<file path="config.mk">
export PLATFORM = asap7
export DESIGN_NAME = live_window_gen
export DESIGN_NICKNAME = d
export VERILOG_FILES = /design/src/rtl/live_window_gen.sv
export SDC_FILE = /design/constraint.sdc
export NUM_CORES = 1
export LEC_CHECK = 0
export ABC_AREA = 1
export BUFFER_PORTS_ARGS = -buffer_cell BUFx4_ASAP7_75t_R
export CAP_MARGIN = 20
export CORE_MARGIN = 2
export CORE_UTILIZATION = 35
export CORNER = TC
export DETAILED_ROUTE_END_ITERATION = 16
export HOLD_SLACK_MARGIN = 5.0
export REMOVE_ABC_BUFFERS = 1
export SETUP_SLACK_MARGIN = 10.0
export SLEW_MARGIN = 0
export SYNTH_ARGS = -nofsm -noshare
export SYNTH_HDL_FRONTEND = slang
export SYNTH_SLANG_ARGS = --single-unit
</file>
<file path="constraint.sdc">
# times in ps, capacitances in fF
create_clock -name clk -period 750 [get_ports clk]
set_clock_uncertainty 15 [all_clocks]
set_input_delay 187.5 -clock clk [delete_from_list [all_inputs] [get_ports clk]]
set_output_delay 187.5 -clock clk [all_outputs]
set_load 0.5 [all_outputs]
</file>
<file path="src/rtl/live_window_gen.sv">
// Spill window generator: LIVE gate with an early-falling trigger enable (TENA),
// one-shot or periodic, with abort, retrigger, spill counting and start/end strobes.
module live_window_gen #(
    parameter int LEN_W     = 8,
    parameter int UNIT_LOG2 = 23,
    parameter int SPILL_W   = 16
) (
    input  logic               clk,
    input  logic               rst_n,
    input  logic               in_start,
    input  logic               in_abort,
    input  logic               user_mode,
    input  logic [LEN_W-1:0]   user_length,
    input  logic [LEN_W-1:0]   user_guard,
    input  logic [LEN_W-1:0]   user_gap,
    output logic               out_live,
    output logic               out_tena,
    output logic               out_busy,
    output logic               out_sot,
    output logic               out_eot,
    output logic [SPILL_W-1:0] out_spill_cnt
);

    typedef enum logic [1:0] {
        S_IDLE  = 2'd0,
        S_LIVE  = 2'd1,
        S_GUARD = 2'd2,
        S_GAP   = 2'd3
    } state_t;

    localparam logic [UNIT_LOG2-1:0] PRE_ONE   = UNIT_LOG2'(1);
    localparam logic [LEN_W-1:0]     UNIT_ONE  = LEN_W'(1);
    localparam logic [SPILL_W-1:0]   SPILL_ONE = SPILL_W'(1);

    state_t               state, next_state, exit_state;
    logic [UNIT_LOG2-1:0] pre;
    logic [LEN_W-1:0]     ucnt;
    logic [LEN_W-1:0]     term;
    logic                 cfg_mode;
    logic [LEN_W-1:0]     cfg_len, cfg_guard, cfg_gap;
    logic                 unit_tick, unit_last, start_ok, enter, sot_n, next_live;

    assign unit_tick  = &pre;
    assign unit_last  = unit_tick && (ucnt == term);
    assign start_ok   = in_start && (user_length != '0) && !in_abort;
    assign exit_state = cfg_mode ? S_GAP : S_IDLE;
    assign next_live  = (next_state == S_LIVE) || (next_state == S_GUARD);

    // Terminal unit index of the current state (durations are counted in units).
    always_comb begin
        term = '0;
        case (state)
            S_LIVE:  term = cfg_len - UNIT_ONE;
            S_GUARD: term = cfg_guard - UNIT_ONE;
            S_GAP:   term = (cfg_gap == '0) ? '0 : cfg_gap - UNIT_ONE;
            default: term = '0;
        endcase
    end

    always_comb begin
        next_state = state;
        enter      = 1'b0;
        sot_n      = 1'b0;
        case (state)
            S_LIVE: if (unit_last) begin
                next_state = (cfg_guard != '0) ? S_GUARD : exit_state;
                enter      = 1'b1;
            end
            S_GUARD: if (unit_last) begin
                next_state = exit_state;
                enter      = 1'b1;
            end
            S_GAP: if (unit_last) begin
                next_state = S_LIVE;
                enter      = 1'b1;
                sot_n      = 1'b1;
            end
            default: ;
        endcase
        if (start_ok) begin
            next_state = S_LIVE;
            enter      = 1'b1;
            sot_n      = 1'b1;
        end
        // Abort overrides everything, including a simultaneous start.
        if (in_abort) begin
            next_state = S_IDLE;
            enter      = 1'b1;
            sot_n      = 1'b0;
        end
    end

    always_ff @(posedge clk) begin
        if (!rst_n) begin
            state         <= S_IDLE;
            pre           <= '0;
            ucnt          <= '0;
            cfg_mode      <= 1'b0;
            cfg_len       <= '0;
            cfg_guard     <= '0;
            cfg_gap       <= '0;
            out_live      <= 1'b0;
            out_tena      <= 1'b0;
            out_busy      <= 1'b0;
            out_sot       <= 1'b0;
            out_eot       <= 1'b0;
            out_spill_cnt <= '0;
        end else begin
            state <= next_state;
            if (enter || next_state == S_IDLE) begin
                pre  <= '0;
                ucnt <= '0;
            end else begin
                pre <= pre + PRE_ONE;
                if (unit_tick) ucnt <= ucnt + UNIT_ONE;
            end
            if (start_ok) begin
                cfg_mode  <= user_mode;
                cfg_len   <= user_length;
                cfg_guard <= user_guard;
                cfg_gap   <= user_gap;
            end
            out_live <= next_live;
            out_tena <= (next_state == S_LIVE);
            out_busy <= (next_state != S_IDLE);
            out_sot  <= sot_n;
            out_eot  <= out_live && !next_live;
            if (sot_n) out_spill_cnt <= out_spill_cnt + SPILL_ONE;
        end
    end

endmodule

</file>
<file path="asap7_excerpts/config.mk">
# Excerpt of asap7/config.mk
# The design's config.mk overrides what is set with ?=.
export DONT_USE_CELLS          = *x1p*_ASAP7* *xp*_ASAP7*
export DONT_USE_CELLS          += SDF* ICG*
export IO_PLACER_H             ?= M4
export IO_PLACER_V             ?= M5
export PLACE_DENSITY ?= 0.60
export MIN_ROUTING_LAYER       ?= M2
export MIN_CLK_ROUTING_LAYER   ?= M4
export MAX_ROUTING_LAYER       ?= M7
</file>
<file path="asap7_excerpts/tech.lef">
# Excerpt of asap7/lef/asap7_tech_1x_201209.lef
LAYER M1
  TYPE ROUTING ;
  DIRECTION VERTICAL ;
  PITCH 0.036 ;
  WIDTH 0.018 ;
END M1
LAYER M2
  TYPE ROUTING ;
  DIRECTION HORIZONTAL ;
  WIDTH 0.018 ;
  PITCH 0.045 0.036 ;
END M2
LAYER M3
  TYPE ROUTING ;
  DIRECTION VERTICAL ;
  PITCH 0.036 ;
  WIDTH 0.018 ;
END M3
LAYER M4
  TYPE ROUTING ;
  DIRECTION HORIZONTAL ;
  PITCH 0.048 ;
  WIDTH 0.024 ;
END M4
LAYER M5
  TYPE ROUTING ;
  DIRECTION VERTICAL ;
  PITCH 0.048 ;
  WIDTH 0.024 ;
END M5
LAYER M6
  TYPE ROUTING ;
  DIRECTION HORIZONTAL ;
  PITCH 0.064 ;
  WIDTH 0.032 ;
END M6
LAYER M7
  TYPE ROUTING ;
  DIRECTION VERTICAL ;
  PITCH 0.064 ;
  WIDTH 0.032 ;
  TYPE ROUTING ;
  DIRECTION VERTICAL ;
END M7
# Excerpt of asap7/lef/asap7sc7p5t_28_R_1x_220121a.lef
SITE asap7sc7p5t
  CLASS CORE ;
  SIZE 0.054 BY 0.270 ;
END asap7sc7p5t
</file>
<file path="asap7_excerpts/setRC.tcl">
# Excerpt of asap7/setRC.tcl
# Resistance in kohm and capacitance in fF, per um of wire. Final timing uses extracted values instead.
set_layer_rc -layer M2 -resistance 4.62311E-02 -capacitance 1.84542E-01
set_layer_rc -layer M3 -resistance 3.63251E-02 -capacitance 1.53955E-01
set_layer_rc -layer M4 -resistance 2.03083E-02 -capacitance 1.89434E-01
set_layer_rc -layer M5 -resistance 1.93005E-02 -capacitance 1.71593E-01
set_layer_rc -layer M6 -resistance 1.18619E-02 -capacitance 1.76146E-01
set_layer_rc -layer M7 -resistance 1.25311E-02 -capacitance 1.47030E-01
set_wire_rc -signal -resistance 3.23151E-02 -capacitance 1.73323E-01
set_wire_rc -clock -resistance 5.13971E-02 -capacitance 1.44549E-01
</file>
<file path="asap7_excerpts/cells.lib">
/* Parts of the Liberty data used for synthesis and timing (excerpt, values as in the source).
   Cells: for some kinds of gate, the type with the most total area after synthesis of the first
   run. It also covers part of the worst setup path after synthesis of the first run. Delay tables
   are given for some arcs of that path, cut to the rows and columns near its slews and loads. Of an
   arc's conditions, only those that set its delay on the path are kept. The other tables are
   samples, cut to their first index points. Units and nominal conditions, the same in each file,
   are given once. Other cells, attributes and tables are omitted. */
/* asap7/lib/NLDM/asap7sc7p5t_AO_RVT_TT_nldm_211120.lib.gz */
library (asap7sc7p5t_AO_RVT_TT_nldm_211120) {
  delay_model : table_lookup;
  capacitive_load_unit (1,ff);
  leakage_power_unit : "1pW";
  time_unit : "1ps";
  voltage_unit : "1V";
  input_threshold_pct_fall : 50;
  input_threshold_pct_rise : 50;
  nom_temperature : 25;
  nom_voltage : 0.7;
  output_threshold_pct_fall : 50;
  output_threshold_pct_rise : 50;
  slew_lower_threshold_pct_fall : 10;
  slew_lower_threshold_pct_rise : 10;
  slew_upper_threshold_pct_fall : 90;
  slew_upper_threshold_pct_rise : 90;
  operating_conditions (PVT_0P7V_25C) {
    process : 1;
    temperature : 25;
    voltage : 0.7;
  }
  lu_table_template (delay_template_7x7_x1) {
    variable_1 : input_net_transition;
    variable_2 : total_output_net_capacitance;
  }
  cell (AOI21x1_ASAP7_75t_R) {
    area : 0.11664;
    pin (Y) {
      direction : output;
      function : "(!A1 * !B) + (!A2 * !B)";
      timing () {
        related_pin : "A2";
        timing_sense : negative_unate;
        timing_type : combinational;
        cell_rise (delay_template_7x7_x1) {
          index_1 ("10, 20, 40");
          index_2 ("1.44, 2.88, 5.76");
          values ( \
            "14.4887, 20.0967, 31.2791", \
            "17.1697, 22.8172, 33.9947", \
            "21.3561, 27.8388, 39.3208" \
          );
        }
      }
    }
    pin (A1) {
      direction : input;
      capacitance : 1.11252;
    }
    pin (A2) {
      direction : input;
      capacitance : 0.963289;
    }
    pin (B) {
      direction : input;
      capacitance : 1.13437;
    }
  }
}
/* asap7/lib/NLDM/asap7sc7p5t_INVBUF_RVT_TT_nldm_220122.lib.gz */
library (asap7sc7p5t_INVBUF_RVT_TT_nldm_211120) {
  lu_table_template (delay_template_7x7_x1) {
    variable_1 : input_net_transition;
    variable_2 : total_output_net_capacitance;
  }
  cell (INVx6_ASAP7_75t_R) {
    area : 0.11664;
    pin (Y) {
      direction : output;
      function : "!A";
      timing () {
        related_pin : "A";
        timing_sense : negative_unate;
        timing_type : combinational;
        cell_rise (delay_template_7x7_x1) {
          index_1 ("40, 80");
          index_2 ("5.76, 11.52, 23.04");
          values ( \
            "17.0422, 23.2415, 32.4555", \
            "22.972, 31.4833, 44.2382" \
          );
        }
      }
    }
    pin (A) {
      direction : input;
      capacitance : 3.48244;
    }
  }
}
/* asap7/lib/NLDM/asap7sc7p5t_OA_RVT_TT_nldm_211120.lib.gz */
library (asap7sc7p5t_OA_RVT_TT_nldm_211120) {
  lu_table_template (delay_template_7x7_x1) {
    variable_1 : input_net_transition;
    variable_2 : total_output_net_capacitance;
  }
  cell (OAI21x1_ASAP7_75t_R) {
    area : 0.11664;
    pin (Y) {
      direction : output;
      function : "(!A1 * !A2) + (!B)";
      timing () {
        related_pin : "B";
        timing_sense : negative_unate;
        timing_type : combinational;
        when : "(!A1 * A2)";
        cell_fall (delay_template_7x7_x1) {
          index_1 ("10, 20");
          index_2 ("5.76, 11.52");
          values ( \
            "24.424, 40.7615", \
            "27.5656, 44.0847" \
          );
        }
      }
    }
    pin (A1) {
      direction : input;
      capacitance : 1.1124;
    }
    pin (A2) {
      direction : input;
      capacitance : 0.952497;
    }
    pin (B) {
      direction : input;
      capacitance : 1.25069;
    }
  }
}
/* asap7/lib/NLDM/asap7sc7p5t_SEQ_RVT_TT_nldm_220123.lib */
library (asap7sc7p5t_SEQ_RVT_TT_nldm_220123) {
  lu_table_template (delay_template_7x7) {
    variable_1 : input_net_transition;
    variable_2 : total_output_net_capacitance;
  }
  power_lut_template (passive_power_template_7x1) {
    variable_1 : input_transition_time;
  }
  cell (DFFHQNx1_ASAP7_75t_R) {
    area : 0.2916;
    leakage_power () {
      value : 229.737;
    }
    pin (QN) {
      direction : output;
      function : "IQN";
      timing () {
        related_pin : "CLK";
        timing_sense : non_unate;
        timing_type : rising_edge;
        cell_fall (delay_template_7x7) {
          index_1 ("5, 10, 20");
          index_2 ("2.88, 5.76, 11.52");
          values ( \
            "58.9449, 71.3712, 92.0028", \
            "60.6831, 73.1098, 93.7363", \
            "63.9543, 76.3841, 97.0178" \
          );
        }
      }
    }
    pin (CLK) {
      direction : input;
      capacitance : 0.474736;
      internal_power () {
        when : "(!D * !QN)";
        fall_power (passive_power_template_7x1) {
          index_1 ("5, 10");
          values ( \
            "0.573837, 0.570405" \
          );
        }
      }
    }
    pin (D) {
      direction : input;
      capacitance : 0.558822;
    }
    ff (IQN,IQNN) {
      clocked_on : "CLK";
      next_state : "!D";
    }
  }
}
/* asap7/lib/NLDM/asap7sc7p5t_SIMPLE_RVT_TT_nldm_211120.lib.gz */
library (asap7sc7p5t_SIMPLE_RVT_TT_nldm_211120) {
  lu_table_template (delay_template_7x7_x1) {
    variable_1 : input_net_transition;
    variable_2 : total_output_net_capacitance;
  }
  power_lut_template (power_template_7x7_x1) {
    variable_1 : input_transition_time;
    variable_2 : total_output_net_capacitance;
  }
  cell (NAND2x1_ASAP7_75t_R) {
    area : 0.08748;
    leakage_power () {
      value : 91.2355;
    }
    pin (Y) {
      direction : output;
      function : "(!A) + (!B)";
    }
    pin (A) {
      direction : input;
      capacitance : 0.990183;
    }
    pin (B) {
      direction : input;
      capacitance : 0.990331;
    }
  }
  cell (NAND3x1_ASAP7_75t_R) {
    area : 0.16038;
    pin (Y) {
      direction : output;
      function : "(!A) + (!B) + (!C)";
      timing () {
        related_pin : "A";
        timing_sense : negative_unate;
        timing_type : combinational;
        cell_rise (delay_template_7x7_x1) {
          index_1 ("10, 20");
          index_2 ("0.72, 1.44");
          values ( \
            "11.3583, 14.5689", \
            "14.7133, 18.0417" \
          );
        }
      }
    }
    pin (A) {
      direction : input;
      capacitance : 1.29358;
    }
    pin (B) {
      direction : input;
      capacitance : 1.26033;
    }
    pin (C) {
      direction : input;
      capacitance : 1.208;
    }
  }
  cell (NOR2x2_ASAP7_75t_R) {
    area : 0.1458;
    pin (Y) {
      direction : output;
      function : "(!A * !B)";
      timing () {
        related_pin : "A";
        timing_sense : negative_unate;
        timing_type : combinational;
        cell_fall (delay_template_7x7_x1) {
          index_1 ("20, 40");
          index_2 ("2.88, 5.76");
          values ( \
            "16.426, 21.2654", \
            "21.9103, 27.9938" \
          );
        }
      }
    }
    pin (A) {
      direction : input;
      capacitance : 1.93079;
    }
    pin (B) {
      direction : input;
      capacitance : 2.05083;
    }
  }
  cell (XOR2x2_ASAP7_75t_R) {
    area : 0.16038;
    leakage_power () {
      value : 239.295;
    }
    pin (Y) {
      direction : output;
      function : "(A * !B) + (!A * B)";
      internal_power () {
        related_pin : "B";
        when : "!A";
        rise_power (power_template_7x7_x1) {
          index_1 ("5, 10, 20");
          index_2 ("1.44, 2.88");
          values ( \
            "0.198059, 0.204253", \
            "0.195256, 0.201792", \
            "0.192468, 0.198288" \
          );
        }
      }
    }
    pin (A) {
      direction : input;
      capacitance : 0.920837;
    }
    pin (B) {
      direction : input;
      capacitance : 0.972031;
    }
  }
}
</file>
Yosys cells after proc, flatten, opt, wreduce, memory -nomap -nowiden
Index checks and enable logic that the tools add are counted.
{"block": "word_totals", "ff_bits": 79, "input_bits": 29, "output_inout_bits": 21, "wordCells": 59}
{"block": "classes", "addsub": 6, "n_eq_ne": 6, "muxes": 17, "bitwise": 1, "reduce_logical": 16}
{"operator": "one-hot mux 8 bit (3 select lines)", "count": 1}
{"operator": "subtractor 8 x 1 -> 8 bit, second input constant", "count": 3}
{"operator": "adder 23 x 1 -> 23 bit, second input constant", "count": 1}
{"operator": "AND reduction 23 bit", "count": 1}
{"operator": "adder 16 x 1 -> 16 bit, second input constant", "count": 1}
{"operator": "nonzero test 8 bit", "count": 2}
{"operator": "2-to-1 mux 2 bit", "count": 7}
{"operator": "adder 8 x 1 -> 8 bit, second input constant", "count": 1}
{"operator": "equality test 8 bit", "count": 1}
{"operator": "zero test 8 bit", "count": 1}
{"operator": "2-to-1 mux 8 bit", "count": 1}
{"operator": "2-to-1 mux 1 bit", "count": 7}
{"operator": "equality test 2 bit, second input constant", "count": 3}
{"operator": "one-hot mux 2 bit (3 select lines)", "count": 1}
{"operator": "equality test 2 x 1 -> 1 bit, second input constant", "count": 2}
{"operator": "logical AND 1 bit", "count": 4}
{"operator": "OR reduction 3 bit", "count": 1}
{"operator": "zero test 1 bit", "count": 2}
{"operator": "zero test 2 bit", "count": 1}
{"operator": "logical OR 1 bit", "count": 2}
{"operator": "nonzero test 2 bit", "count": 1}
{"operator": "OR reduction 2 bit", "count": 1}
{"operator": "inverter 1 bit", "count": 1}

Longest topological paths before layout
Gate-level depths: netlist of the first run.
{"block": "depth", "depth_word": 13, "mapped_depth": 19, "depth_no_buf": 18}

Least setup slack after synthesis of the first run
Ideal clock, no wire load.
{"block": "synth_path", "path_type": "flip-flop to flip-flop", "start": "reg state[1]", "end": "reg pre[0]", "setup_time_ps": 20.2, "arrival_time_ps": 446.2, "required_ps": 714.8, "setup_slack_ps": 268.7, "path_stages_with_launch": 19, "path_buffers": 2, "synth_period_minus_slack_ps": 481.3, "path_cell_list": "DFFHQNx1 -> INVx6 -> NAND2x2 -> BUFx12f -> OAI21x1 -> NOR2x2 -> AOI21x1 -> INVx1 -> AOI21x1 -> OAI21x1 -> NAND2x1 -> NOR2x1 -> NAND3x1 -> NOR2x1 -> NAND2x1 -> OA21x2 -> OAI21x1 -> BUFx12f -> NOR2x2"}
{"block": "synth_via", "elab_chain_cells": 11, "elab_cells_between_ends": 20, "cone_classes": "eq/ne (4); mux (11); reduce/logical (5)"}
{"element": "start: declaration", "line_no": "35", "source": "state_t state, next_state, exit_state;"}
{"element": "start signal: assignment", "line_no": "109", "source": "state <= next_state;"}
{"element": "equality test 2 bit / equality test 2 x 1 -> 1 bit (equally long branches)", "line_no": "52, 64"}
{"element": "one-hot mux 8 bit (3 select lines)", "line_no": "52", "source": "case (state)"}
{"element": "equality test 8 bit", "line_no": "44", "source": "assign unit_last = unit_tick && (ucnt == term);"}
{"element": "logical AND 1 bit", "line_no": "44"}
{"element": "2-to-1 mux 2 bit, on equally long branches", "line_no": "73, 65, 69"}
{"element": "one-hot mux 2 bit (3 select lines)", "line_no": "64", "source": "case (state)"}
{"element": "2-to-1 mux 2 bit", "line_no": "80", "source": "if (start_ok) begin"}
{"element": "2-to-1 mux 2 bit", "line_no": "86", "source": "if (in_abort) begin"}
{"element": "zero test 2 bit", "line_no": "110", "source": "if (enter || next_state == S_IDLE) begin"}
{"element": "logical OR 1 bit (*)", "line_no": "110"}
{"element": "OR reduction 2 bit (no line) (*)"}
{"element": "end signal: assignment", "line_no": "114", "source": "pre <= pre + PRE_ONE;"}
{"element": "end: declaration", "line_no": "36", "source": "logic [UNIT_LOG2-1:0] pre;"}
Mark *: on every way between the ends. The rest lies on a longest branch, timed or not.
A chain may end at the register's enable or synchronous reset.

Worst setup path after layout of the first run
{"block": "layout_path", "start": "reg state[1]", "end": "reg ucnt[2]"}
{"block": "layout_via", "elab_chain_cells": 11, "elab_cells_between_ends": 20, "cone_classes": "eq/ne (4); mux (11); reduce/logical (5)"}
{"element": "equality test 2 bit / equality test 2 x 1 -> 1 bit (equally long branches)", "line_no": "52, 64"}
{"element": "one-hot mux 8 bit (3 select lines)", "line_no": "52"}
{"element": "equality test 8 bit", "line_no": "44"}
{"element": "logical AND 1 bit", "line_no": "44"}
{"element": "2-to-1 mux 2 bit, on equally long branches", "line_no": "73, 65, 69"}
{"element": "one-hot mux 2 bit (3 select lines)", "line_no": "64"}
{"element": "2-to-1 mux 2 bit", "line_no": "80"}
{"element": "2-to-1 mux 2 bit", "line_no": "86"}
{"element": "zero test 2 bit", "line_no": "110"}
{"element": "logical OR 1 bit (*)", "line_no": "110"}
{"element": "OR reduction 2 bit (no line) (*)"}
{"element": "end signal: assignment", "line_no": "115", "source": "if (unit_tick) ucnt <= ucnt + UNIT_ONE;"}
{"element": "end: declaration", "line_no": "37", "source": "logic [LEN_W-1:0] ucnt;"}
Marked as above.

Use of the excerpt's cells after synthesis of the first run
{"cell": "DFFHQNx1", "count": 79, "total_area_um2": 23.036}
{"cell": "XOR2x2", "count": 44, "total_area_um2": 7.057}
{"cell": "NAND2x1", "count": 62, "total_area_um2": 5.424}
{"cell": "NOR2x2", "count": 37, "total_area_um2": 5.395}
{"cell": "OAI21x1", "count": 38, "total_area_um2": 4.432}
{"cell": "AOI21x1", "count": 22, "total_area_um2": 2.566}
{"cell": "NAND3x1", "count": 15, "total_area_um2": 2.406}
{"cell": "INVx6", "count": 2, "total_area_um2": 0.233}
{"cell": "other types (25)", "count": 303, "total_area_um2": 26.288}
{"cell": "all cells", "count": 602, "total_area_um2": 76.837}

Slew, load and delay along the worst setup path after synthesis of the first run
Ideal clock, no wire load.
{"block": "synth_path_start", "path_type": "flip-flop to flip-flop", "launch_clock_arrival_ps": 0.0}
{"cell": "DFFHQNx1", "pins": "CLK to QN", "edges": "rise to fall", "in_slew_ps": 0.0, "fanout": 3, "output_load_fF": 5.58, "cell_delay_ps": 68.9, "t_out_ps": 68.9}
{"cell": "INVx6", "pins": "A to Y", "edges": "fall to rise", "in_slew_ps": 52.0, "fanout": 8, "output_load_fF": 10.31, "cell_delay_ps": 24.3, "t_out_ps": 93.1}
{"cell": "NAND2x2", "pins": "B to Y", "edges": "rise to fall", "in_slew_ps": 28.2, "fanout": 3, "output_load_fF": 4.28, "cell_delay_ps": 17.4, "t_out_ps": 110.5}
{"cell": "BUFx12f", "pins": "A to Y", "edges": "fall to fall", "in_slew_ps": 22.0, "fanout": 10, "output_load_fF": 8.64, "cell_delay_ps": 23.4, "t_out_ps": 133.9}
{"cell": "OAI21x1", "pins": "A2 to Y", "edges": "fall to rise", "in_slew_ps": 10.6, "fanout": 2, "output_load_fF": 2.98, "cell_delay_ps": 20.7, "t_out_ps": 154.7}
{"cell": "NOR2x2", "pins": "A to Y", "edges": "rise to fall", "in_slew_ps": 39.3, "fanout": 4, "output_load_fF": 5.56, "cell_delay_ps": 27.3, "t_out_ps": 182.0}
{"cell": "AOI21x1", "pins": "A2 to Y", "edges": "fall to rise", "in_slew_ps": 30.1, "fanout": 2, "output_load_fF": 1.73, "cell_delay_ps": 20.5, "t_out_ps": 202.5}
{"cell": "INVx1", "pins": "A to Y", "edges": "rise to fall", "in_slew_ps": 26.1, "fanout": 1, "output_load_fF": 0.96, "cell_delay_ps": 12.3, "t_out_ps": 214.8}
{"cell": "AOI21x1", "pins": "A2 to Y", "edges": "fall to rise", "in_slew_ps": 13.1, "fanout": 2, "output_load_fF": 1.90, "cell_delay_ps": 17.1, "t_out_ps": 231.9}
{"cell": "OAI21x1", "pins": "A2 to Y", "edges": "rise to fall", "in_slew_ps": 24.7, "fanout": 1, "output_load_fF": 0.95, "cell_delay_ps": 12.6, "t_out_ps": 244.6}
{"cell": "NAND2x1", "pins": "A to Y", "edges": "fall to rise", "in_slew_ps": 19.7, "fanout": 2, "output_load_fF": 2.19, "cell_delay_ps": 21.7, "t_out_ps": 266.2}
{"cell": "NOR2x1", "pins": "A to Y", "edges": "rise to fall", "in_slew_ps": 27.4, "fanout": 1, "output_load_fF": 1.29, "cell_delay_ps": 17.8, "t_out_ps": 284.1}
{"cell": "NAND3x1", "pins": "A to Y", "edges": "fall to rise", "in_slew_ps": 18.3, "fanout": 1, "output_load_fF": 1.02, "cell_delay_ps": 15.5, "t_out_ps": 299.6}
{"cell": "NOR2x1", "pins": "B to Y", "edges": "rise to fall", "in_slew_ps": 22.9, "fanout": 2, "output_load_fF": 2.28, "cell_delay_ps": 18.6, "t_out_ps": 318.2}
{"cell": "NAND2x1", "pins": "B to Y", "edges": "fall to rise", "in_slew_ps": 22.1, "fanout": 3, "output_load_fF": 2.52, "cell_delay_ps": 21.9, "t_out_ps": 340.1}
{"cell": "OA21x2", "pins": "A1 to Y", "edges": "rise to rise", "in_slew_ps": 29.8, "fanout": 1, "output_load_fF": 1.25, "cell_delay_ps": 28.1, "t_out_ps": 368.2}
{"cell": "OAI21x1", "pins": "B to Y", "edges": "rise to fall", "in_slew_ps": 11.8, "fanout": 4, "output_load_fF": 8.04, "cell_delay_ps": 31.5, "t_out_ps": 399.6}
{"cell": "BUFx12f", "pins": "A to Y", "edges": "fall to fall", "in_slew_ps": 55.5, "fanout": 10, "output_load_fF": 20.44, "cell_delay_ps": 36.5, "t_out_ps": 436.1}
{"cell": "NOR2x2", "pins": "B to Y", "edges": "fall to rise", "in_slew_ps": 19.2, "fanout": 1, "output_load_fF": 0.56, "cell_delay_ps": 10.1, "t_out_ps": 446.2}
{"block": "synth_path_end", "arrival_time_ps": 446.2, "required_ps": 714.8, "setup_slack_ps": 268.7}

==> impl_metrics.toml, run 1 <==
[timing]
hold_viol = 0
slew_violations = 0
rsz0062_at_grt = "no"
fin_hold_ws_ps = 48.1
setup_viol = 0
worstMarginPinSlew_ps = 158
period_needed_ps = 596
worst_slack_ps = 154
fmax_mhz = 1680
tns_ps = 0
fin_crit_sh_pct = 79.5
relSlewSlack_pct = 50.5

[place]
dp_hpwl_um = 1010
place_ws_ps = 171
portBuffers = 49
globalplace.congestion = 0.543

[pwr]
p_total_mw = 0.278
power_frac_seq_pct = 47.2
pwr-share-comb_pct = 15.8
swShare_pct = 26.3
internal_power_mw = 0.205
vdd_drop_max_mv = 1.31
clkPwrFrac_pct = 37.0
p_sw_mw = 0.0730
p_leak_nw = 79.3
p_per_area_nw_per_um2 = 3260

[clocking]
clkTransAtPathRegs_ps = 25
cts_tree = "done"
ctsHtreeMaxLevel = 3
clk_latency_ps = 66
numCtsBuffers = 9
cts-root-buf = "BUFx4"
clock_sinks = 79
hold_buffers = 0
cts_setup_buffers = 0
cts_resized = 0
clock_path_buffers = 2

[floorplan]
die_y_um = 18.8
start_util_pct = 35.7
io_pins = 50
rows = 54
design.core.area_sq_um = 215
die_w_um = 18.8
die_area_sq_um = 354

[logic_synthesis]
ys_ff_latch = 79
ys_types = 33
netlist_area_sq_um = 76.8
synthCells = 602
syn-mean-instance-area_sq_um = 0.128
yosysSeqAreaShare_pct = 30.0
ys_warn_count = 1

[cells_and_area]
fin_nets = 675
mostFrequentLayoutCells = "INVx1 (93), DFFHQNx1 (79), NAND2x1 (62)"
fin_util_pct = 39.7
final_common_cell = "INVx1"
drive_above_1_share_pct = 39.5
area_growth_pct = 11.0
diodes = 0

[detailed_routing]
vias = 4597
avgRoutedWirePerCell_um = 1.66
ant_nets = 0
drt_iter0_drc = 76
dr.pass1.iters = 3
viasPerCell = 6.06
routed_wirelength_um = 1260
drc_errors = 0

[setup_path]
r2r-end = "ucnt[2]$_SDFFE_PP0P_"
r2r_cells = 18
cp_cell_sequence = "INVx6 > NAND2x2 > NAND2x1 > OAI21x1 > INVx4 > NAND3x2 > NOR2x2 > NOR2x1 > OAI21x1 > NAND2x1 > XOR2x2 > NAND2x2 > NOR2x2 > AOI21x1 > AOI21x1 > OAI21x1 > BUFx6f > NOR2x2"
cpMaxStageDelayCell = "DFFHQNx1"
critPathLaunchType = "flip-flop"
end_kind = "flip-flop"
reg2reg_from = "state[1]$_SDFF_PN0_"
critPathArrivalTime_ps = 639
required_ps = 793
worstSetupPathType = "reg -> reg"
cp_max_fo = 31
r2r_setup_slack_ps = 154
slowest_delay_ps = 119

[worst_hold_path]
hold_path.class = "reg -> reg"
min_path_cells = 3
worstHoldStart = "out_live$_SDFF_PN0_"
hold_path_end = "out_eot$_SDFF_PN0_"

[run_status]
status = "finished clean"

[global_route]
grt_first_pass_wirelength_um = 2050
grt_pass1_vias = 4508
grt_max_degree = 47
overflow = 0
track_usage_pct = 4.34

[job]
drv_cap = 0
[synthesized netlist by cell type (all sizes together)]
library cell   n  area share [%]
INV           98             5.9
NOR2          91              13
DFFHQN        79              30
NAND2         71             8.8
XOR2          44             9.2
OA21          42             5.6
OAI21         38             5.8
AND2          30             3.5
AOI21         22             3.3
BUF           19             3.1
NAND3         17             3.9
OA211         14             2.1
AND3           7            0.82
AND4           6            0.80
NOR3           6             1.3
AO21           5            0.57
XNOR2          5             1.0
AND5           3            0.46
OR3            2            0.23
AOI22          1            0.19
OAI22          1            0.19
OR5            1            0.15
[metal layers]
metal  routed length [um]  vias to the layer above  global-route usage [%]
M3                    610                      124                    8.63
M6                      0                        0                       0
M7                      0                        -                       0
M2                    489                     2460                    8.56
M4                    117                       40                    2.59
M1                      -                     1973                       -
M5                     41                        0                    1.44
[worst max-delay path by stage]
stage / startpoint / endpoint / slack (ps)
4_1_cts: state[1]$_SDFF_PN0_ / pre[12]$_SDFF_PP0_ / 167
5_1_grt: state[1]$_SDFF_PN0_ / ucnt[2]$_SDFFE_PP0P_ / 131
3_5_place_dp: state[1]$_SDFF_PN0_ / pre[12]$_SDFF_PP0_ / 171
3_3_place_gp: state[1]$_SDFF_PN0_ / pre[11]$_SDFF_PP0_ / 179
6_report: state[1]$_SDFF_PN0_ / ucnt[2]$_SDFFE_PP0P_ / 154
2_1_floorplan: state[1]$_SDFF_PN0_ / ucnt[7]$_SDFFE_PP0P_ / 8
[cell type report]
cell class,instances,area (sq um)
well taps,108,3.15
fillers,1038,130
flip-flops and latches,79,23.0
repair buffers,52,5.38
multi-input cells,406,46.9
inverters,98,4.51
clock buffers,14,2.14
clock inverters,2,0.175
[worst max-delay path: cells and delay by family (launching register included)]
kind | cells | cell delay (ps)
and+or+nand+nor | 9 | 192
AOI/OAI and AO/OA | 5 | 93
DFF | 1 | 119
xor gates and xnor gates | 1 | 31
buffers and inverters | 3 | 100
[stage by stage]
stage                     instance area [sq um]  instances
after floorplan                            74.4        583
after global placement                     83.0        743
after detailed placement                   83.0        743
after CTS                                  85.3        759
after global routing                       85.3        759
final                                      85.3        759
[power by group through the flow]
stage | Combinational (mW) | Sequential (mW) | Clock, mW
2_1_floorplan | 0.0349 | 0.136 | 0
3_3_place_gp | 0.0441 | 0.136 | 0
3_5_place_dp | 0.0444 | 0.136 | 0
4_1_cts | 0.0445 | 0.131 | 0.105
5_1_grt | 0.0463 | 0.131 | 0.109
6_report | 0.0440 | 0.131 | 0.103
[flip-flops by register name (all words and copies together), names as in the netlist, 2 cells and up]
signal / count
cfg_guard: 8
ucnt: 8
out_spill_cnt: 16
pre: 23
cfg_gap: 8
state: 2
cfg_len: 8
[kinds of logic after synthesis]
group / synth area share (%)
XOR/XNOR: 10.2
AND/OR/NAND/NOR: 33.1
flip-flops: 30.0
buffers and inverters: 8.98
AO/OA/AOI/OAI: 17.8
Note: power is estimated with default switching activity, not from simulation.
==> run 2, diff against run 1 <==
ABC_AREA = 0   (was 1)
clock period = 590 ps   (was 750 ps; I/O delays follow)
==> run 2 against run 1 <==
Compared with the run above:
- wire length is 1.0% lower
- clock-buffer cell count is 1 higher
- combinational power is 6.4% higher
- flip-flop and latch count stayed put
- global-route usage is 0.63 points higher
- power is 26% higher
- first-iteration DRC count is 29% higher
- fmax is 12% higher
- die area is 13% lower
- largest cell class unchanged
- largest power group unchanged
- highest routed layer unchanged
==> impl_metrics.toml, run 2 <==
[setup_path]
r2r_cells = 11
endpoint = "pre[20]$_SDFF_PP0_"
cp_max_fo = 21
worst-path-buf-inv = 2
required_ps = 627
path_depth = 11
critPathLaunchType = "flip-flop"
r2r_setup_slack_ps = 56
path_common_cell = "OR5x1"
critical_path.top_delay_family = "simple AND/OR/NAND/NOR gates"
r2r-end = "pre[20]$_SDFF_PP0_"
crit_path_start = "pre[0]$_SDFF_PP0_"
critPathArrivalTime_ps = 572
end_kind = "flip-flop"
cpMaxStageDelayCell = "DFFHQNx1"
cp_cell_sequence = "OR5x1 > OR3x1 > OR5x1 > OR2x2 > INVx1 > AND2x2 > AND4x1 > OA211x2 > OA21x2 > BUFx6f > AND3x2"
slowest_delay_ps = 70
reg2reg_from = "pre[0]$_SDFF_PP0_"
worstSetupPathType = "reg -> reg"

[detailed_routing]
m2Wirelength_um = 492
dr.pass1.iters = 4
ant_nets = 0
viasPerCell = 7.25
m3_length_um = 619
avgRoutedWirePerCell_um = 1.97
drt_iter0_drc = 98
vias = 4585
wl_m4_um = 81
routed_wirelength_um = 1250
drc_errors = 0

[global_route]
grt_max_degree = 47
grt_first_pass_wirelength_um = 2000
track_usage_pct = 4.97
grt_pass1_vias = 4167
overflow = 0

[cells_and_area]
drive_above_1_share_pct = 38.4
fin_nets = 558
largest_reg_flops = 23
final_common_cell = "DFFHQNx1"
largest-register = "pre"
reg_top3 = "pre x23, out_spill_cnt x16"
area_growth_pct = 13.6
fin_util_pct = 41.0
mostFrequentLayoutCells = "DFFHQNx1 (79), BUFx4 (58), NAND2x1 (47)"
diodes = 0

[timing]
fin_hold_ws_ps = 38.0
worst_slack_ps = 55.8
rsz0062_at_grt = "no"
hold_viol = 0
period_needed_ps = 534
slew_violations = 0
fin_crit_sh_pct = 90.5
fmax_mhz = 1870
worstMarginPinSlew_ps = 144
tns_ps = 0
relSlewSlack_pct = 55.0
setup_viol = 0

[logic_synthesis]
yosysTopAreaCell = "DFFHQNx1"
synth_common_cells = "DFFHQNx1 (79), NAND2x1 (47), OA211x2 (39)"
async_reset_ff_share_pct = 0
ys_types = 36
synth_ff_type = "DFFHQNx1"
yosysSeqAreaShare_pct = 35.9
syn-mean-instance-area_sq_um = 0.131
synth_area_leaders = "DFFHQNx1 (36%), OA211x2 (7.1%), NAND2x1 (6.4%), AND3x1 (4.5%), OAI21x1 (4.0%)"
synth_most_common_cell = "DFFHQNx1"
ys_warn_count = 1
synthCells = 489
netlist_area_sq_um = 64.2
yosys.area.top_type_share_pct = 35.9
ys_ff_latch = 79

[clocking]
clkTransAtPathRegs_ps = 26
clk_latency_ps = 65
numCtsBuffers = 9
cts_setup_buffers = 0
cts_resized = 0
ctsHtreeMaxLevel = 3
cts_tree = "done"
clock_path_buffers = 2
cts-root-buf = "BUFx4"
clock_sinks = 79
hold_buffers = 0

[floorplan]
io_pins = 50
die_area_sq_um = 308
rows = 49
die_y_um = 17.5
die_w_um = 17.5
start_util_pct = 36.1
design.core.area_sq_um = 178

[place]
globalplace.congestion = 0.555
portBuffers = 49
place_ws_ps = 54.3
dp_hpwl_um = 955

[pwr]
vdd_drop_max_mv = 1.52
p_leak_nw = 68.5
p_per_area_nw_per_um2 = 4810

[worst_hold_path]
hold_path.class = "reg -> reg"
min_path_cells = 1

[run_status]
status = "finished clean"

[job]
drv_cap = 0
[run 2: how the worst min path moves through the flow]
stage	from	to
6_report	out_live$_SDFF_PN0_	out_eot$_SDFF_PN0_
5_1_grt	out_live$_SDFF_PN0_	out_eot$_SDFF_PN0_
4_1_cts	out_live$_SDFF_PN0_	out_eot$_SDFF_PN0_
3_5_place_dp	out_live$_SDFF_PN0_	out_eot$_SDFF_PN0_
3_3_place_gp	out_live$_SDFF_PN0_	out_eot$_SDFF_PN0_
2_1_floorplan	out_live$_SDFF_PN0_	out_eot$_SDFF_PN0_
[run 2: stage by stage]
step / instance area [sq um] / std cells / total power, mW
2_1_floorplan: 62.0 / 463 / 0.209
3_3_place_gp: 70.5 / 616 / 0.221
3_5_place_dp: 70.5 / 616 / 0.221
4_1_cts: 72.9 / 632 / 0.353
5_1_grt: 72.9 / 632 / 0.361
6_report: 72.9 / 632 / 0.351
[run 2: final cells by class]
class / instances / area, sq um
tap: 98 / 2.86
clock buffer: 15 / 2.35
sequential: 79 / 23.0
timing repair buffer: 55 / 5.58
multi-input combinational: 347 / 37.4
inverter: 37 / 1.62
clock inverter: 1 / 0.117
fill: 886 / 105
[run 2: cell families after synthesis]
family / synth area share [%]
and+or+nand+nor: 31.7
DFF: 35.9
xor gates and xnor gates: 4.99
buffers and inverters: 5.93
AOI/OAI and AO/OA: 21.5
[run 2: power by group]
| part | internal (mW) | switching, mW | total, mW |
|---|---|---|---|
| logic | 0.0254 | 0.0213 | 0.0468 |
| clock network | 0.0796 | 0.0570 | 0.137 |
| registers | 0.162 | 0.00506 | 0.167 |
[run 2: per-layer routing]
| metal | part of all wire [%] | track usage [%] |
|---|---|---|
| M2 | 39 | 10.6 |
| M3 | 50 | 10.1 |
| M4 | 6.5 | 1.45 |
| M5 | 4.3 | 2.03 |
| M6 | 0 | 0 |
| M7 | 0 | 0 |
==> run 3, diff against run 2 <==
clock period = 525 ps   (was 590 ps; I/O delays follow)
==> run 3 against run 2 <==
Compared with the run above:
- sequential power up 12%
- fmax up 7.0%
- final cell count up 2.5%
==> impl_metrics.toml, run 3 (synthesis gave the netlist of run 2 again) <==
[floorplan]
start_util_pct = 36.1
rows = 49
die_y_um = 17.5
die_w_um = 17.5
io_pins = 50
design.core.area_sq_um = 178
die_area_sq_um = 308

[detailed_routing]
m3_length_um = 630
vias = 4583
wl_m4_um = 69
avgRoutedWirePerCell_um = 1.96
drc_errors = 0
dr.pass1.iters = 3
drt_iter0_drc = 87
viasPerCell = 7.07
routed_wirelength_um = 1270
m2Wirelength_um = 520
ant_nets = 0

[setup_path]
cpMaxStageDelayCell = "DFFHQNx1"
critical_path.top_delay_family = "compound AO/OA/AOI/OAI gates"
worst-path-buf-inv = 2
critPathLaunchType = "flip-flop"
path_common_cell = "OA21x2"
worstSetupPathType = "reg -> reg"
required_ps = 571
cp_max_fo = 17
slowest_delay_ps = 63
end_kind = "flip-flop"
critPathArrivalTime_ps = 546
cp_cell_sequence = "BUFx6f > OR4x1 > AO222x2 > AO32x1 > OA21x2 > OR3x1 > OR5x1 > OA211x2 > OA21x2 > BUFx4f > AND2x4"

[pwr]
p_per_area_nw_per_um2 = 4820
p_leak_nw = 70.2
p_total_mw = 0.355
vdd_drop_max_mv = 1.46

[cells_and_area]
diodes = 0
largest_reg_flops = 23
area_growth_pct = 14.8
multi_input_area_sq_um = 37.5
num-fill-cells = 888
fin_nets = 574
reg_top3 = "pre x23, out_spill_cnt x16"
drive_above_1_share_pct = 40.5
largest-register = "pre"
mostFrequentLayoutCells = "DFFHQNx1 (79), BUFx4 (58), NAND2x1 (47)"
final_common_cell = "DFFHQNx1"
register_area_sq_um = 23.0

[place]
portBuffers = 49
globalplace.congestion = 0.547
dp_hpwl_um = 979

[timing]
fin_crit_sh_pct = 95.1
relSlewSlack_pct = 70.0
slew_violations = 0
setup_viol = 0
fin_hold_ws_ps = 34.5
rsz0062_at_grt = "no"
worstMarginPinSlew_ps = 96.0
period_needed_ps = 499
fmax_mhz = 2000
hold_viol = 0

[clocking]
cts-root-buf = "BUFx4"
clkTransAtPathRegs_ps = 24
clk_latency_ps = 65
clock_sinks = 79
ctsHtreeMaxLevel = 3
cts_tree = "done"
numCtsBuffers = 9
clock_path_buffers = 2

[run_status]
status = "finished clean"

[global_route]
gr-usage-m2_pct = 10.9
use_m3_pct = 10.3
grt_pass1_vias = 4335
grt_max_degree = 47
track_usage_pct = 5.10
grt_util_m4_pct = 1.68
busiest_layer = "M2"
overflow = 0
grt_first_pass_wirelength_um = 2050

[worst_hold_path]
hold_path.class = "reg -> reg"

[job]
drv_cap = 0
run 3: cell type report:
type,count,share of cell area (%)
Clock buffer,14,2.04
Sequential cell,79,31.2
Multi-Input combinational cell,348,50.9
Inverter,37,2.23
Tap cell,98,3.88
Timing Repair Buffer,70,9.55
Clock inverter,2,0.198
run 3: power breakdown:
part / internal, mW / switching [mW] / leakage (nW)
clock: 0.0509 / 0.0611 / 1.94
sequential: 0.182 / 0.00409 / 17.5
combinational: 0.0304 / 0.0262 / 50.7
total: 0.264 / 0.0915 / 70.2
run 3: worst paths after layout:
path	from	to	slack (ps)	cells after the start
worst max register to register	state[1]$_SDFF_PN0_	pre[14]$_SDFF_PP0_	26	11
worst min register to register	out_live$_SDFF_PN0_	out_eot$_SDFF_PN0_	34	1
worst max-delay path	state[1]$_SDFF_PN0_	pre[14]$_SDFF_PP0_	26	11
worst min-delay path	out_live$_SDFF_PN0_	out_eot$_SDFF_PN0_	34	1
run 3: timing repair:
action / CTS / global route
endpoints found under the setup margin: 2 / 25
pin swaps: 0 / 1
resized for setup: 1 / 5
setup buffers: 0 / 1
cloned: 0 / 1
hold buffers: 0 / 0
run 3: metrics by stage:
step | util, % | cell area, sq um | worst slack (ps) | setup TNS (ps) | instances
floorplan | - | 62.0 | -64.0 | -1515 | 463
global placement | 40.3 | 71.8 | 18.9 | 0 | 630
detailed placement | 40.3 | 71.8 | 7.89 | 0 | 630
CTS | 41.3 | 73.4 | 12.5 | 0 | 646
global route | 41.4 | 73.7 | 14.8 | 0 | 648
finish | 41.4 | 73.7 | 25.6 | 0 | 648
run 3: per-layer routing:
layer  vias to the layer above  share of wire, %
M1                        1872                 -
M2                        2517                41
M3                         147                50
M4                          47               5.4
M5                           0               4.0
M6                           0                 0
M7                           -                 0
